==> config.mk <==
export PLATFORM = ihp-sg13g2
export DESIGN_NAME = flat_fifo_ctrl
export DESIGN_NICKNAME = d
export VERILOG_FILES = /design/src/rtl/flat_fifo_pkg.sv /design/src/rtl/flat_fifo_ptr.sv /design/src/rtl/flat_fifo_ctrl.sv
export SDC_FILE = /design/constraint.sdc
export NUM_CORES = 1
export LEC_CHECK = 0
export BUFFER_PORTS_ARGS = -buffer_cell sg13g2_buf_2
export CORE_MARGIN = 20
export CORE_UTILIZATION = 58
export CTS_CLUSTER_DIAMETER = 30
export DETAILED_ROUTE_END_ITERATION = 10
export PLACE_DENSITY = 0.95
export SLEW_MARGIN = 20
export SYNTH_ARGS = -nofsm -noshare
export SYNTH_HDL_FRONTEND = slang
export SYNTH_SLANG_ARGS = --single-unit
==> constraint.sdc <==
create_clock -name clk -period 2.8 [get_ports clk]
set_input_delay 0.14 -clock clk [delete_from_list [all_inputs] [get_ports clk]]
set_output_delay 0.14 -clock clk [all_outputs]
set_load 0.005 [all_outputs]
==> src/rtl/flat_fifo_pkg.sv <==
// Package: flat_fifo_pkg
// Purpose: width helpers shared by the flat FIFO controller and its pointer sub-module.
//   flat_fifo_addr_w(depth) : pointer / head-index width, $clog2(depth) (at least 1)
//   flat_fifo_cnt_w(depth)  : occupancy width, one more bit than the pointer so DEPTH fits
package flat_fifo_pkg;

   function automatic int unsigned flat_fifo_addr_w(input int unsigned depth);
      return (depth > 1) ? $clog2(depth) : 1;
   endfunction

   function automatic int unsigned flat_fifo_cnt_w(input int unsigned depth);
      return flat_fifo_addr_w(depth) + 1;
   endfunction

endpackage

==> src/rtl/flat_fifo_ptr.sv <==
// Module: flat_fifo_ptr
// Purpose: ADDR_W-bit wrapping pointer with increment and synchronous clear.
// Ports:
//   clk    in   clock, rising edge
//   rst_n  in   asynchronous reset, active-low (pointer -> 0)
//   clr_i  in   synchronous clear, wins over inc_i
//   inc_i  in   advance pointer by one, wrapping at 2**AddrW
//   ptr_o  out  current pointer value
module flat_fifo_ptr #(
   parameter int unsigned AddrW = 4
) (
   input  logic             clk,
   input  logic             rst_n,
   input  logic             clr_i,
   input  logic             inc_i,
   output logic [AddrW-1:0] ptr_o
);

   logic [AddrW-1:0] ptr_q, ptr_d;

   // DEPTH is a power of two, so natural overflow gives the DEPTH-1 -> 0 wrap.
   always_comb begin
      ptr_d = ptr_q;
      if (clr_i) begin
         ptr_d = '0;
      end else if (inc_i) begin
         ptr_d = ptr_q + AddrW'(1);
      end
   end

   always_ff @(posedge clk or negedge rst_n) begin
      if (!rst_n) begin
         ptr_q <= '0;
      end else begin
         ptr_q <= ptr_d;
      end
   end

   assign ptr_o = ptr_q;

endmodule

==> src/rtl/flat_fifo_ctrl.sv <==
// Module: flat_fifo_ctrl
// Purpose: circular-buffer FIFO whose storage is exposed as a flattened bus (flat_mem); the
//   head index (rd_addr) selects the head word in a downstream mux. Valid/ready on both sides,
//   occupancy count, full/empty flags and a synchronous flush.
// Ports:
//   clk, rst_n           clock (rising edge), asynchronous active-low reset
//   flush                synchronous clear of pointers and count (storage kept)
//   wr_valid/wr_ready    push handshake, wr_ready = !full
//   wr_data              entry to push
//   rd_valid/rd_ready    pop handshake, rd_valid = !empty
//   flat_mem             entry i at [(i+1)*DATA_WIDTH-1 : i*DATA_WIDTH]
//   rd_addr              head index
//   count, full, empty   occupancy 0..DEPTH and its flags
// Optional (macro FLAT_FIFO_ERR_FLAGS_EN):
//   err_clr              clears the sticky error flags (a new set wins)
//   ovf_err              sticky: write attempted while full
//   udf_err              sticky: read attempted while empty
module flat_fifo_ctrl
   import flat_fifo_pkg::*;
#(
   parameter int unsigned DATA_WIDTH = 16,
   parameter int unsigned DEPTH      = 16
) (
   input  logic                          clk,
   input  logic                          rst_n,
   input  logic                          flush,
   input  logic                          wr_valid,
   output logic                          wr_ready,
   input  logic [DATA_WIDTH-1:0]         wr_data,
   output logic                          rd_valid,
   input  logic                          rd_ready,
   output logic [DATA_WIDTH*DEPTH-1:0]   flat_mem,
   output logic [$clog2(DEPTH)-1:0]      rd_addr,
   output logic [$clog2(DEPTH):0]        count,
   output logic                          full,
`ifdef FLAT_FIFO_ERR_FLAGS_EN
   input  logic                          err_clr,
   output logic                          ovf_err,
   output logic                          udf_err,
`endif
   output logic                          empty
);

   localparam int unsigned ADDR_W = flat_fifo_addr_w(DEPTH);
   localparam int unsigned CNT_W  = flat_fifo_cnt_w(DEPTH);

   logic [ADDR_W-1:0]     wr_ptr, rd_ptr;
   logic [CNT_W-1:0]      count_q, count_d;
   logic [DATA_WIDTH-1:0] mem_q [DEPTH];
   logic                  push, pop;

   // Flags come straight from the count register, so no input reaches an output.
   assign full     = (count_q == CNT_W'(DEPTH));
   assign empty    = (count_q == '0);
   assign wr_ready = ~full;
   assign rd_valid = ~empty;
   assign push     = wr_valid & ~full;
   assign pop      = rd_valid & rd_ready;

   flat_fifo_ptr #(
      .AddrW (ADDR_W)
   ) u_wr_ptr (
      .clk   (clk),
      .rst_n (rst_n),
      .clr_i (flush),
      .inc_i (push),
      .ptr_o (wr_ptr)
   );

   flat_fifo_ptr #(
      .AddrW (ADDR_W)
   ) u_rd_ptr (
      .clk   (clk),
      .rst_n (rst_n),
      .clr_i (flush),
      .inc_i (pop),
      .ptr_o (rd_ptr)
   );

   always_comb begin
      count_d = count_q;
      if (flush) begin
         count_d = '0;
      end else if (push && !pop) begin
         count_d = count_q + CNT_W'(1);
      end else if (pop && !push) begin
         count_d = count_q - CNT_W'(1);
      end
   end

   always_ff @(posedge clk or negedge rst_n) begin
      if (!rst_n) begin
         count_q <= '0;
      end else begin
         count_q <= count_d;
      end
   end

   // Flush suppresses the write so storage is left exactly as it was.
   always_ff @(posedge clk or negedge rst_n) begin
      if (!rst_n) begin
         for (int i = 0; i < int'(DEPTH); i++) begin
            mem_q[i] <= '0;
         end
      end else if (push && !flush) begin
         mem_q[wr_ptr] <= wr_data;
      end
   end

   for (genvar g = 0; g < int'(DEPTH); g++) begin : g_flat
      assign flat_mem[g*DATA_WIDTH +: DATA_WIDTH] = mem_q[g];
   end

   assign rd_addr = rd_ptr;
   assign count   = count_q;

`ifdef FLAT_FIFO_ERR_FLAGS_EN
   logic ovf_q, udf_q;

   always_ff @(posedge clk or negedge rst_n) begin
      if (!rst_n) begin
         ovf_q <= 1'b0;
         udf_q <= 1'b0;
      end else begin
         ovf_q <= (wr_valid & full)  | (ovf_q & ~err_clr);
         udf_q <= (rd_ready & empty) | (udf_q & ~err_clr);
      end
   end

   assign ovf_err = ovf_q;
   assign udf_err = udf_q;
`endif

endmodule

* Word-level counts from Yosys, hierarchy flattened
Index checks and enable logic that the tools add are counted.
** Operators by class
- $lt $le $gt $ge :: 2
- Multiplexer cells :: 10
- Bitwise logic cells :: 5
- Equality and inequality tests :: 1
- Reduce and logical (&&, ||, !) cells :: 11
- Add/sub/neg operators :: 4
** Operators with widths (number)
- bitwise mux 256 bit :: 1
- demux 16 bit (select 4 bit) :: 1
- two-way mux 16 bit :: 1
- two-way mux 4 bit :: 4
- two-way mux 5 bit :: 3
- adder 4 x 1 -> 4 bit (second input constant) :: 2
- adder 5 x 1 -> 5 bit (second input constant) :: 1
- == test 5 bit (second input constant) :: 1
- greater-or-equal comparator 5 bit (second input constant) :: 1
- zero test 5 bit :: 1
- < comparator 5 x 1 -> 1 bit (second input constant) :: 1
- NOT 4 -> 5 bit :: 1
- subtractor 5 x 1 -> 5 bit (second input constant) :: 1
- logical AND 1 bit :: 4
- nonzero test 2 bit :: 2
- zero test 1 bit :: 3
- nonzero test 3 bit :: 1
- AND 1 bit :: 2
- NOT 1 bit :: 2
** Storage, ports and cells
- Output and inout port bits :: 269
- Logic and storage cells :: 52
- Flip-flop bits (word level) :: 269
- Bits of input ports :: 21

* Depth between registers and ports, before layout
Gate-level depths: netlist of the first run.
- Depth after elaboration :: 8
- Depth in mapped cells :: 9
- Gate-level depth less buffers :: 4

* Hierarchy
From an unflattened synthesis of the first run, not the netlist that was laid out.
** Second synthesis, totals
- Cell total of the unflattened synthesis :: 698
- Area, all modules :: 19991.0 um^2
** Modules (own cells, without submodules)
- flat_fifo_ctrl :: sequential area each 12786.1 um^2, area an instance 19370.5 um^2, cells each 668, times used 1
- flat_fifo_ptr :: sequential area each 196.0 um^2, area an instance 310.3 um^2, cells each 15, times used 2

* Least setup slack after synthesis of the first run
OpenSTA, ideal clock, no wires.
- Path kind :: register -> register
- Start :: register count_q[1], in the netlist count[1]
- End :: register mem_q, in the netlist flat_mem[245]
- Setup slack :: 1510 ps
- Data required time :: 2678 ps
- Data arrival time :: 1168 ps
- Library setup time :: 122 ps
- Path buffers :: 5
- Period minus slack after synthesis :: 1290 ps
- Cell stages (with the launch flop) :: 10
- Path through :: dfrbpq_1 > buf_16 > or4_1 > buf_4 > o21ai_1 > buf_4 > or3_2 > buf_8 > buf_8 > mux2_1
** Between the ends
- Longest elaborated chain between the ends :: 4
** Ends and longest elaborated chain
- start, declared :: RTL line flat_fifo_ctrl.sv:48 : logic [CNT_W-1:0] count_q, count_d;
- start signal, assigned :: RTL line flat_fifo_ctrl.sv:95 : count_q <= count_d;
- == test 5 bit :: RTL line flat_fifo_ctrl.sv:53 : assign full = (count_q == CNT_W'(DEPTH));
- NOT 1 bit :: RTL line flat_fifo_ctrl.sv:57 : assign push = wr_valid & ~full;
- AND 1 bit :: RTL line flat_fifo_ctrl.sv:57
- logical AND 1 bit :: RTL line flat_fifo_ctrl.sv:105 : end else if (push && !flush) begin
- end signal, assigned by index :: RTL line flat_fifo_ctrl.sv:106 : mem_q[wr_ptr] <= wr_data;
- end, declared :: RTL line flat_fifo_ctrl.sv:49 : logic [DATA_WIDTH-1:0] mem_q [DEPTH];
Every way passes these cells.
A chain may end at the register's enable or synchronous reset.

* Final worst setup path of the first run
- Start :: register count_q[0], in the netlist count[0]
- End :: register mem_q, in the netlist flat_mem[156]
Same word-level chain as after synthesis.

==> results by stage, run 1 <==
Outcome:
- The flow ran to the end, and the final reports show no timing, DRC or antenna violations.

Setup path:
- The critical path contains buffers and inverters numbering 2 combined.
- The signal on the critical path passes through buf_1 > or4_1 > o21ai_1 > nor4_1 > buf_2 > mux2_1.
- The critical path required time is ~3000 ps.
- At the worst endpoint, the arrival time is ~2200 ps.
- STA classifies the critical path startpoint as a register.
- The worst setup path is captured at a register.
- In this run the worst path has a maximum fanout of 8.
- The classification of the worst setup path is register to register.
- Among cell families on the critical path, the largest total delay comes from simple AND/OR/NAND/NOR gates.
- The biggest cell delay along the critical path is approximately 540 ps.
- Among all stages on the critical path, the largest delay is contributed by sg13g2_nor4_1.

Yosys:
- The number of warnings issued by yosys is 1.
- By area the synthesized netlist is led by sg13g2_dfrbpq_1, sg13g2_mux2_1, sg13g2_buf_8.
- In this run the biggest area consumer among cell types represents between 60 and 70% of the synthesized area.
- The mean area per synthesized cell is approximately 29 µm².
- Sequential cells were found to cover around two thirds of the synthesized design area.
- The number of synthesized register bits is about 270.
- In this run, distinct cell masters in the synthesized netlist total 34.
- Summed over all instances, the cell type with the most area after synthesis is sg13g2_dfrbpq_1.
- Synthesis produced 710 cells.
- The post-synthesis instance area is slightly above 20000 µm².
- When the netlist entered floorplanning its net count stood at between 700 and 800.

Timing:
- The final clock skew is 12.12 ps.
- The highest achievable clock rate is around 510 MHz.
- The clock period minus final worst setup slack is 1959 ps.
- At the pin with the least slew margin, the transition time is 612.4 ps.
- The total setup violations reported at the end of the flow is 0.
- Setup total negative slack on the finished layout was measured at 0 ps.
- Hold is met by approximately 36 ps.
- After layout, the worst path uses ~70% of the clock period.
- The total count of hold-check failures in the final report is 0.
- Setup repair after global routing left no endpoint under its margin.
- The final critical-path setup slack is around 840 ps.
- The max-fanout violation count is 0.
- The number of pins with negative max-slew slack in the final report is 0.
- Headroom to the max-slew limit came out at 75.58%.

Routing:
- Using the TritonRoute via totals, the vias-per-cell ratio works out to between 6 and 7.
- The DRC violation count after routing is 0.
- Wires add up to around 50000 µm.
- Once detail routing completed, the nets flagged for antenna violations numbered 0.
- Dividing the detail-routed wire length by the instance count gives 44.34 µm.
- The iteration-0 DRC count of the detailed router is around 520.
- The number of search-and-repair iterations in the first detailed-routing pass is 5.
- The detailed router placed slightly below 8k vias in this run.

Floorplanning:
- During I/O placement, the number of pins put on the boundary was 290.
- The die is 227.1 µm wide.
- The floorplan step defined a die boundary enclosing between 50000 and 60000 µm².
- The initial utilization of the core area, before any placement, comes to 59.93%.
- The row count is 48.
- The area of the core region is 33880 µm².
- The die boundary height is about 230 µm.
- The number of tapcells is 0.

Clock network:
- The root buffer selected by CTS is sg13g2_buf_8.
- The number of resized instances in the post-cts repair step is 0.
- Counting the buffers created by CTS gives 65.
- The number of clock sinks seen by CTS is around 270.
- The number of hold buffers added after CTS was 1.
- TritonCTS built the clock tree.
- In this run the number of H-tree levels came out at 3.
- The latest clock arrival within the worst-skew pair is 330 ps.
- The maximum number of buffers from clock root to sink is 3.
- The register clock-pin slew on the reported worst setup and hold paths is about 20 ps.
- Once the clock tree was built, the setup fixing pass inserted 0 buffers.

Placed design:
- Once placement finished, the instance area stood at about 22000 µm².
- The setup slack after placement is ~860 ps.
- The congestion estimate from routability-driven global placement came to just under 0.6.
- The detailed placer's ending HPWL is 35270 µm.
- The count of buffers from port buffering is around 290.

GRT:
- The first global-routing pass estimated a little over 70000 µm of wire.
- The via count of the first global-routing pass is around 8k.
- Entering global routing, the biggest net connects 9 pins.
- In the global route stage, overall resource usage came out at roughly 13%.
- The total global routing overflow is 0.
- The number of antenna violations at the first check in global routing was 0.

Pwr:
- The static leakage is ~0.79 µW.
- The switching part of the total is between 10% and 20%.
- The share of total power dissipated in the clock network is 44.8%.
- In this run, the combinational gates consume under 10% of the power.
- Of the total power, registers draw 49.6%.
- In this run the power density over the cells is 446.1 nW/µm².
- The peak supply drop is slightly above 6000 µV.
- The cell-internal power is between 9000 and 10000 µW.
- The net switching power is slightly below 2000 µW.

Layout:
- The final antenna diode count is 0.
- The area growth from synthesis to final layout is 27.17%.
- Cells with a size suffix above 1 make up approximately 36% of the layout.
- The post-layout utilization of the core is between 70% and 80%.
- The number of nets at the end of the flow is ~1.1k.
- With fillers left out, the area of the finished cells amounts to between 20000 and 30000 µm².
- Counting the fill cells in the layout gives around 1.1k.

Min path:
- The class of the tightest hold or removal check is input pin to register.

Job:
- Across the run, the number of max-cap violations was 0.
[cells in the mapped netlist (all sizes together)]
cell / count
a21oi: 7
a221oi: 1
a22oi: 1
and2: 2
and3: 4
and4: 2
buf: 70
dfrbpq: 269
dlygate4sd2: 10
inv: 7
mux2: 262
nand2: 8
nand2b: 2
nand3: 5
nand3b: 3
nand4: 6
nor2: 14
nor2b: 9
nor3: 8
nor4: 7
o21ai: 6
or2: 1
or3: 2
or4: 1
xnor2: 3
[metal layers]
layer   routed length (µm)  vias up  track usage [%]
Metal5                  41        -                0
Metal4                1901        9           0.2055
Metal3               21900      285            18.79
Metal2               27060     3910            33.37
Metal1                   -     3537                -
[path summary, 6_finish.rpt]
path	cells after the start	slack [ps]	endpoint	from
setup / recovery	6	840	flat_mem[156]$_DFFE_PN0P_	count[0]$_DFFE_PN0P_
hold / removal	2	40	flat_mem[114]$_DFFE_PN0P_	wr_data[2]
setup reg to reg	6	840	flat_mem[156]$_DFFE_PN0P_	count[0]$_DFFE_PN0P_
hold reg to reg	1	310	flat_mem[21]$_DFFE_PN0P_	flat_mem[21]$_DFFE_PN0P_
max in group asynchronous	5	1730	flat_mem[86]$_DFFE_PN0P_	rst_n
min in group asynchronous	1	80	flat_mem[149]$_DFFE_PN0P_	rst_n
[final cells by class]
class	instances	area (µm²)	area share, %
Multi-Input combinational cell	354	5699	22.07
Clock buffer	81	3173	12.29
Timing Repair Buffer	413	3544	13.72
Sequential cell	269	13180	51.03
Clock inverter	24	190.5	0.7378
Inverter	7	38.10	0.1476
[power groups by stage]
| stage | sequential [µW] | clock (µW) | combinational [µW] |
|---|---|---|---|
| final | 5710 | 5160 | 652 |
| after global routing | 5730 | 5270 | 700 |
| after detailed placement | 5740 | 0 | 634 |
| after global placement | 5730 | 0 | 607 |
| after CTS | 5710 | 5140 | 656 |
| after floorplan | 5720 | 0 | 292 |
[registers in the layout (all words and copies together), names as in the netlist]
name and count:
flat_mem 256, u_rd_ptr.ptr_o 4, count 5, u_wr_ptr.ptr_o 4
[logic make-up after synthesis]
kind of cell           Yosys count  share of synthesized area [%]
flip-flops                     269                          64.90
multiplexers                   262                          23.52
buffers and inverters           87                          7.032
AND/OR/NAND/NOR                 74                          3.601
AO/OA/AOI/OAI                   15                         0.7325
XOR/XNOR                         3                         0.2145
[placed cells by master, fill, tap and decap left out, drive strengths merged, types with 6 or more instances in the layout]
| cell | count |
|---|---|
| nor2 | 14 |
| o21ai | 6 |
| nor4 | 7 |
| a21oi | 7 |
| buf | 493 |
| inv | 31 |
| nand4 | 6 |
| nor3 | 8 |
| mux2 | 262 |
| dfrbpq | 269 |
| nand2 | 8 |
| nor2b | 9 |
[stage by stage]
stage / total power [µW] / instances
after floorplan: 6008 / 710
after global placement: 6339 / 1042
after detailed placement: 6373 / 1042
after CTS: 11510 / 1148
after global routing: 11710 / 1148
final: 11520 / 1148
Note: power is estimated with default switching activity, not from simulation.
==> run 2, diff against run 1 <==
--- a/config.mk
+++ b/config.mk
@@ -7,10 +7,10 @@
 export LEC_CHECK = 0
 export BUFFER_PORTS_ARGS = -buffer_cell sg13g2_buf_2
 export CORE_MARGIN = 20
-export CORE_UTILIZATION = 58
+export CORE_UTILIZATION = 54
 export CTS_CLUSTER_DIAMETER = 30
 export DETAILED_ROUTE_END_ITERATION = 10
-export PLACE_DENSITY = 0.95
+export PLACE_DENSITY = 0.91
 export SLEW_MARGIN = 20
 export SYNTH_ARGS = -nofsm -noshare
 export SYNTH_HDL_FRONTEND = slang
==> constraint.sdc (replaced) <==
create_clock -name clk -period 2 [get_ports clk]
set_input_delay 0.1 -clock clk [delete_from_list [all_inputs] [get_ports clk]]
set_output_delay 0.1 -clock clk [all_outputs]
set_load 0.005 [all_outputs]
==> results by stage, run 2 (synthesis results as in run 1) <==
Outcome:
- The run finished, with violations left.
- The checks that failed: fanout limit.

GRT:
- The global-route wire length before repair is ~74000 µm.
- Entering global routing, the biggest net connects 17 pins.
- The via count of the first global-routing pass is between 8k and 9k.
- The number of antenna violations at the first check in global routing is 0.
- After global routing the overflow that remains totals 0.
- The total routing resource utilization after global routing is approximately 12%.

Pwr:
- Power spread over the standard cell area amounts to between 600 and 700 nW/µm².
- Sequential cells burn a little under half of the power.
- VDD sags by at most roughly 11000 µV.
- The share of power burned in the clock network is between 40% and 50%.
- The static leakage is between 0.9 and 1 µW.
- In this run switching power makes up 17.17% of total power.
- Summing internal, switching and leakage power gives between 15000 and 20000 µW.
- The net switching power is 3031 µW.
- Internal power comes to around 15000 µW.
- The combinational cell fraction of total power is ~5.3%.

Layout:
- The layout filler cell count is between 1k and 1.5k.
- After routing the design area is ~27000 µm².
- Leaving out fill and tap cells, the most frequent cells in the layout are sg13g2_buf_2, sg13g2_dfrbpq_1, sg13g2_mux2_1, sg13g2_buf_1, sg13g2_buf_16.
- Leaving out fill and tap cells, the most frequent cell in the layout is sg13g2_buf_2.
- 0 antenna diodes ended up in the layout.
- The flip-flop count of the largest register, all copies and words added is 256.
- In the final layout, the share of cells above drive strength 1 is around 36%.
- The area growth from synthesis to final layout is 32.40%.
- The post-layout utilization of the core is 73.53%.
- The number of nets at the end of the flow is 1162.

Min path:
- In this run the most critical hold path is launched from rd_ready.
- The destination of the worst hold path is u_rd_ptr.ptr_o[2]$_DFFE_PN0P_.
- The worst hold path was traced through 5 stages.
- The path class of the tightest hold or removal check is input pin to register.

Routing:
- The detailed-route via count is 7735.
- The Metal2 wire length is about 28000 µm.
- The routed length per instance is approximately 44 µm.
- The detailed router finished its first iteration with approximately 600 violations.
- The total routed wirelength is 52120 µm.
- The routed design uses ~1800 µm of Metal4 wire.
- Wire segments on Metal3 add up to around 22000 µm in the final route.
- The via-per-instance ratio is ~6.5.
- The first detailed-routing pass took 4 iterations.
- The post-detailed-route count of antenna-violating nets is 0.
- After detailed routing, the number of remaining DRC violations is 0.

Timing:
- The number of pins with negative max-slew slack in the final report came to 0.
- Setup repair after global routing left no endpoint under its margin.
- In the final timing run, aggregate negative setup slack is 0 ps.
- The smallest clock period supported by the final layout is computed as about 1800 ps.
- The worst hold margin is about 28 ps.
- Setup violations remaining at the end of the flow were counted as 0.
- The final critical-path share of the clock period is around 90%.
- The total count of hold-check failures in the final report came to 0.
- Static timing analysis puts the maximum clock frequency at approximately 550 MHz.
- For the pin with the worst max-slew slack, the measured transition is ~670 ps.
- The max-fanout violation count is 1.
- In this run the tightest slew margin relative to its limit is 73.42%.
- The final clock skew is approximately 11 ps.

Floorplanning:
- The row count is 50.
- For this design the top-level I/O count stands at 290.
- The die boundary height is around 230 µm.
- The number of tapcells is 0.
- The die width is around 230 µm.
- The effective utilization at floorplan is a little under three fifths.
- After floorplanning, the core was sized to cover 36560 µm².
- The floorplan die area is between 50000 and 60000 µm².

Clock network:
- The number of clock sinks seen by CTS is ~270.
- In this run the deepest clock path goes through 3 buffers.
- The number of setup buffers added after CTS is 0.
- The TritonCTS buffer count is just under 80.
- TritonCTS built the clock tree.
- The register clock-pin slew on the reported worst setup and hold paths is approximately 20 ps.
- The later pin in the worst-skew pair is clocked with a latency of between 300 and 400 ps.
- The count of hold-fix buffers inserted at cts is 16.
- The level count of the clock H-tree is 4.
- The number of resized instances in the post-cts repair step is 0.
- The cell sitting at the root of the clock tree is a sg13g2_buf_8.

Setup path:
- For the worst flop-to-flop path, the logic depth is 7.
- The critical path's top delay family is buffers and inverters.
- The endpoint of the worst register-to-register path is flat_mem[92]$_DFFE_PN0P_.
- The signal on the critical path passes through nor4_2 > a21oi_2 > buf_1 > nand3_1 > buf_1 > buf_1 > mux2_1.
- Together, buffers and inverters on the worst path number 3.
- The startpoint identified for the worst register-to-register timing path is count[3]$_DFFE_PN0P_.
- The biggest cell delay along the critical path is between 200 and 300 ps.
- The nature of the critical path startpoint is a register.
- The setup slack of the most critical reg-to-reg path is between 150 and 200 ps.
- The critical path is of the register to register type.
- The slowest cell on the critical path is sg13g2_nor4_2.
- Data on the critical path arrives at its endpoint at roughly 2000 ps.
- Counting stages on the worst path, the most repeated cell is sg13g2_buf_1.
- The critical path capture point type is a register.
- STA puts the critical path data required time at approximately 2300 ps.
- The maximum fanout count along the critical path is 8.

Placed design:
- The detailed placer's ending HPWL is between 30000 and 40000 µm.
- At the end of routability-driven placement, the weighted congestion stood at between 0.6 and 0.7.
- The count of buffers from port buffering is 289.
- The total placed instance area is around 22000 µm².

Job:
- The tool flagged a number of max-cap violations equal to 0.
run 2: changes by cell type in the layout (fill, tap and decap cells not counted), sizes merged:
cell / previous run / this run
inv: 31 / 40
buf: 493 / 506
dlygate4sd3: 1 / 16
run 2: worst max-delay path by stage:
stage                                    start  slack, ps                        end  cells past startpoint
after global placement    count[2]$_DFFE_PN0P_        380   flat_mem[94]$_DFFE_PN0P_                      7
after floorplan           count[1]$_DFFE_PN0P_        710  flat_mem[245]$_DFFE_PN0P_                      9
after CTS                 count[2]$_DFFE_PN0P_        270   flat_mem[89]$_DFFE_PN0P_                      7
final                     count[3]$_DFFE_PN0P_        200   flat_mem[92]$_DFFE_PN0P_                      7
after detailed placement  count[3]$_DFFE_PN0P_        290   flat_mem[93]$_DFFE_PN0P_                      7
after global routing      count[2]$_DFFE_PN0P_        140  flat_mem[140]$_DFFE_PN0P_                      5
run 2: power by group through the flow:
stage | Clock [µW] | Sequential [µW] | Combinational, µW
CTS | 8660 | 8000 | 933
detailed placement | 0 | 8030 | 887
floorplan | 0 | 8000 | 409
global placement | 0 | 8020 | 854
finish | 8710 | 8000 | 936
global route | 8940 | 8030 | 1010
run 2: through the flow:
stage / setup slack [ps] / std cells
final: 197.4 / 1185
after global routing: 140.2 / 1185
after CTS: 269.7 / 1185
after detailed placement: 288.2 / 1046
after global placement: 378.1 / 1046
after floorplan: 710.1 / 710
run 2: layout make-up:
cell class / instances / area (µm²) / share of cell area [%]
flip-flops and latches: 269 / 13180 / 49.02
multi-input cells: 354 / 5699 / 21.20
clock buffers: 90 / 3908 / 14.54
repair buffers: 432 / 3834 / 14.26
clock inverters: 33 / 226.8 / 0.8436
inverters: 7 / 38.10 / 0.1417
run 2: layer usage:
| metal | GRT usage (%) | vias up | part of all wire (%) |
|---|---|---|---|
| Metal5 | 0 | - | 0 |
| Metal4 | 0.7111 | 0 | 3.5 |
| Metal3 | 18.14 | 231 | 43 |
| Metal2 | 31.78 | 3900 | 54 |
| Metal1 | - | 3604 | - |
run 2: worst min-delay path: stages:
cell and delay (ps):
sg13g2_buf_2 80, sg13g2_nand3_1 40, sg13g2_a21oi_1 50, sg13g2_xnor2_1 70
sg13g2_nor2_1 30
==> run 3, diff against run 2 <==
--- a/config.mk
+++ b/config.mk
@@ -6,12 +6,11 @@
 export NUM_CORES = 1
 export LEC_CHECK = 0
 export BUFFER_PORTS_ARGS = -buffer_cell sg13g2_buf_2
+export CORE_ASPECT_RATIO = 0.7
 export CORE_MARGIN = 20
 export CORE_UTILIZATION = 54
-export CTS_CLUSTER_DIAMETER = 30
 export DETAILED_ROUTE_END_ITERATION = 10
 export PLACE_DENSITY = 0.91
-export SLEW_MARGIN = 20
 export SYNTH_ARGS = -nofsm -noshare
 export SYNTH_HDL_FRONTEND = slang
 export SYNTH_SLANG_ARGS = --single-unit
==> results by stage, run 3 (synthesis results as in run 1) <==
Floorplanning:
- The die covers between 50000 and 60000 µm².
- The number of top-level pins is 290.
- The floorplan step set the die height to 202.2 µm.
- For this configuration, the core starts out at a cell density of a little under three fifths.
- The area of the core region is about 37000 µm².
- The row count is 42.
- The number of tapcells is 0.
- From left edge to right edge, the die measures about 270 µm.

GRT:
- The via count of the first global-routing pass is 7584.
- The global-route wire length before repair is 64380 µm.
- Entering global routing, the biggest net connects 9 pins.
- The total global routing overflow is 0.
- The total routing resource utilization after global routing is 10.35%.
- The number of antenna violations at the first check in global routing is 0.

Layout:
- The flip-flop count of the largest register, all copies and words added is ~260.
- The layout filler cell count is ~1.5k.
- The number of nets at the end of the flow is ~1.1k.
- The fraction of final layout cells sized beyond drive strength 1 is roughly a third.
- Leaving out fill and tap cells, the most frequent cell in the layout is sg13g2_buf_2.
- The footprint of the multi-input gates is between 5000 and 6000 µm².
- The combined flip-flop and latch cell area is about 13000 µm².
- In the layout the commonest cells are sg13g2_buf_2, sg13g2_dfrbpq_1, sg13g2_mux2_1, sg13g2_buf_1, sg13g2_buf_16.
- Excluding fillers, the count of instances in the completed layout stands at between 1k and 1.5k.
- The area growth from synthesis to final layout is 21.42%.
- 0 antenna diodes ended up in the layout.

Pwr:
- Of the total power, combinational logic draws under 10%.
- The peak supply drop is 8371 µV.
- Of the total power, the clock network draws a little over a third.
- After layout, the design draws a total of about 14000 µW.
- The proportion of power drawn by flip-flops and latches is about three fifths.
- In this run switching power makes up about 16% of total power.
- The power per cell area is 556.3 nW/µm².
- The static leakage is 0.9849 µW.
- The analysis attributes to net switching a power of around 2200 µW.
- Internal power comes to between 10000 and 15000 µW.

Timing:
- Setup repair after global routing left no endpoint under its margin.
- The worst hold margin is slightly below 30 ps.
- The max-fanout violation count is 0.
- The clock period minus final worst setup slack is 1790 ps.
- At the pin with the least slew margin, the transition time is 735.9 ps.
- The final critical-path share of the clock period is 89.49%.
- The worst pin sits at a relative slew slack of ~71%.
- Setup total negative slack on the finished layout was measured at 0 ps.
- The highest achievable clock rate is roughly 560 MHz.
- The number of pins with negative max-slew slack in the final report is 0.
- The total count of hold-check failures in the final report is 0.
- The final clock skew is about 5 ps.
- The total setup violations reported at the end of the flow is 0.

Min path:
- The worst hold path belongs to the class input pin to register.

Routing:
- For this run, the detailed router's first-pass iteration total came to 4.
- The routed layout has between 6k and 7k vias.
- The final layout contains routed wiring with a total length of roughly 45000 µm.
- The routed length per instance is between 40 and 50 µm.
- The DRC violation count after routing is 0.
- The post-detailed-route count of antenna-violating nets is 0.
- The via-per-instance ratio is between 6 and 7.
- In this run, the number of DRC markers left after iteration 0 of detailed routing was ~390.

Setup path:
- The biggest cell delay along the critical path is ~590 ps.
- The worst setup path is launched from a register.
- Data on the critical path arrives at its endpoint at about 2000 ps.
- The critical path required time is between 2000 and 2500 ps.
- The critical path capture point type is a register.
- The critical path's top delay family is simple AND/OR/NAND/NOR gates.
- Together, buffers and inverters on the worst path number 1.
- Traced cell by cell, the critical path runs through nor4_2 > a21oi_2 > nand4_1 > buf_1 > mux2_1.
- Of all nets on the critical path, the largest fanout is 8.
- By startpoint and endpoint, the worst setup path is classified as register to register.
- The largest individual stage delay along the critical path comes from the cell sg13g2_nand4_1.

Clock network:
- The level count of the clock H-tree is 3.
- The number of gates resized after CTS was 0.
- Clock latency on the worst-skew pair, taken at its later pin, is ~300 ps.
- The register clock-pin slew on the reported worst setup and hold paths is about 30 ps.
- The clock passes through at most 3 buffers.
- The root buffer selected by CTS is sg13g2_buf_8.
- The TritonCTS clock tree is built.
- The number of clock sinks seen by CTS is about 270.
- The TritonCTS buffer count is 43.

Placed design:
- Routability-driven placement finished with a final weighted congestion of 0.5825.
- The number of placed instances with taps included is roughly 1.0k.
- The detailed placer's ending HPWL is 34880 µm.
- In this run the tool buffered the top-level ports with just under 300 buffer cells.

Job:
- The count of max-cap constraint violations is 0.

Outcome:
- The flow ran to the end, and the final reports show no timing, DRC or antenna violations.
[run 3: worst reg2reg max path, stage by stage, from the launching register on]
cell             delay, ps
sg13g2_dfrbpq_1        270
sg13g2_nor4_2          120
sg13g2_a21oi_2         160
sg13g2_nand4_1         590
sg13g2_buf_1           330
sg13g2_mux2_1          190
[run 3: final timing paths]
kind | startpoint | end | slack, ps | cells past startpoint
max in group asynchronous | rst_n | flat_mem[101]$_DFFE_PN0P_ | 1190 | 4
worst min register to register | flat_mem[59]$_DFFE_PN0P_ | flat_mem[59]$_DFFE_PN0P_ | 310 | 1
worst max register to register | count[2]$_DFFE_PN0P_ | flat_mem[232]$_DFFE_PN0P_ | 210 | 5
min in group asynchronous | rst_n | flat_mem[217]$_DFFE_PN0P_ | 270 | 2
worst min-delay path | wr_data[9] | flat_mem[233]$_DFFE_PN0P_ | 30 | 2
worst max-delay path | count[2]$_DFFE_PN0P_ | flat_mem[232]$_DFFE_PN0P_ | 210 | 5
[run 3: final cells by class]
| type | count | area share, % |
|---|---|---|
| multi-input combinational | 354 | 23.12 |
| inverter | 7 | 0.1545 |
| clock buffer | 50 | 8.316 |
| timing repair buffer | 423 | 14.96 |
| sequential | 269 | 53.45 |
[run 3: metal layers]
layer   global-route usage (%)  wire length, µm
Metal5                       0                0
Metal3                   18.50            22040
Metal4                 0.04661              476
Metal2                   23.27            22120
[run 3: power groups by stage]
stage / sequential [µW] / clock (µW) / combinational, µW
2_1_floorplan: 8000 / 0 / 409
3_3_place_gp: 8030 / 0 / 856
3_5_place_dp: 8030 / 0 / 890
4_1_cts: 7980 / 4840 / 893
5_1_grt: 8010 / 5030 / 965
6_report: 7980 / 4850 / 885
[run 3: repair_timing]
action | 4_1_cts | 5_1_grt
hold buffers | 4 | 1
hold endpoints to repair | 4 | 1
setup buffers | 0 | 0
[run 3: through the flow]
step           cell area (µm²)  util [%]  setup slack [ps]
2_1_floorplan            20310         -             710.1
3_3_place_gp             22520     61.32             298.3
3_5_place_dp             22520     61.32             195.8
4_1_cts                  24640     67.08             206.9
5_1_grt                  24650     67.12             67.29
6_report                 24650     67.12             210.1
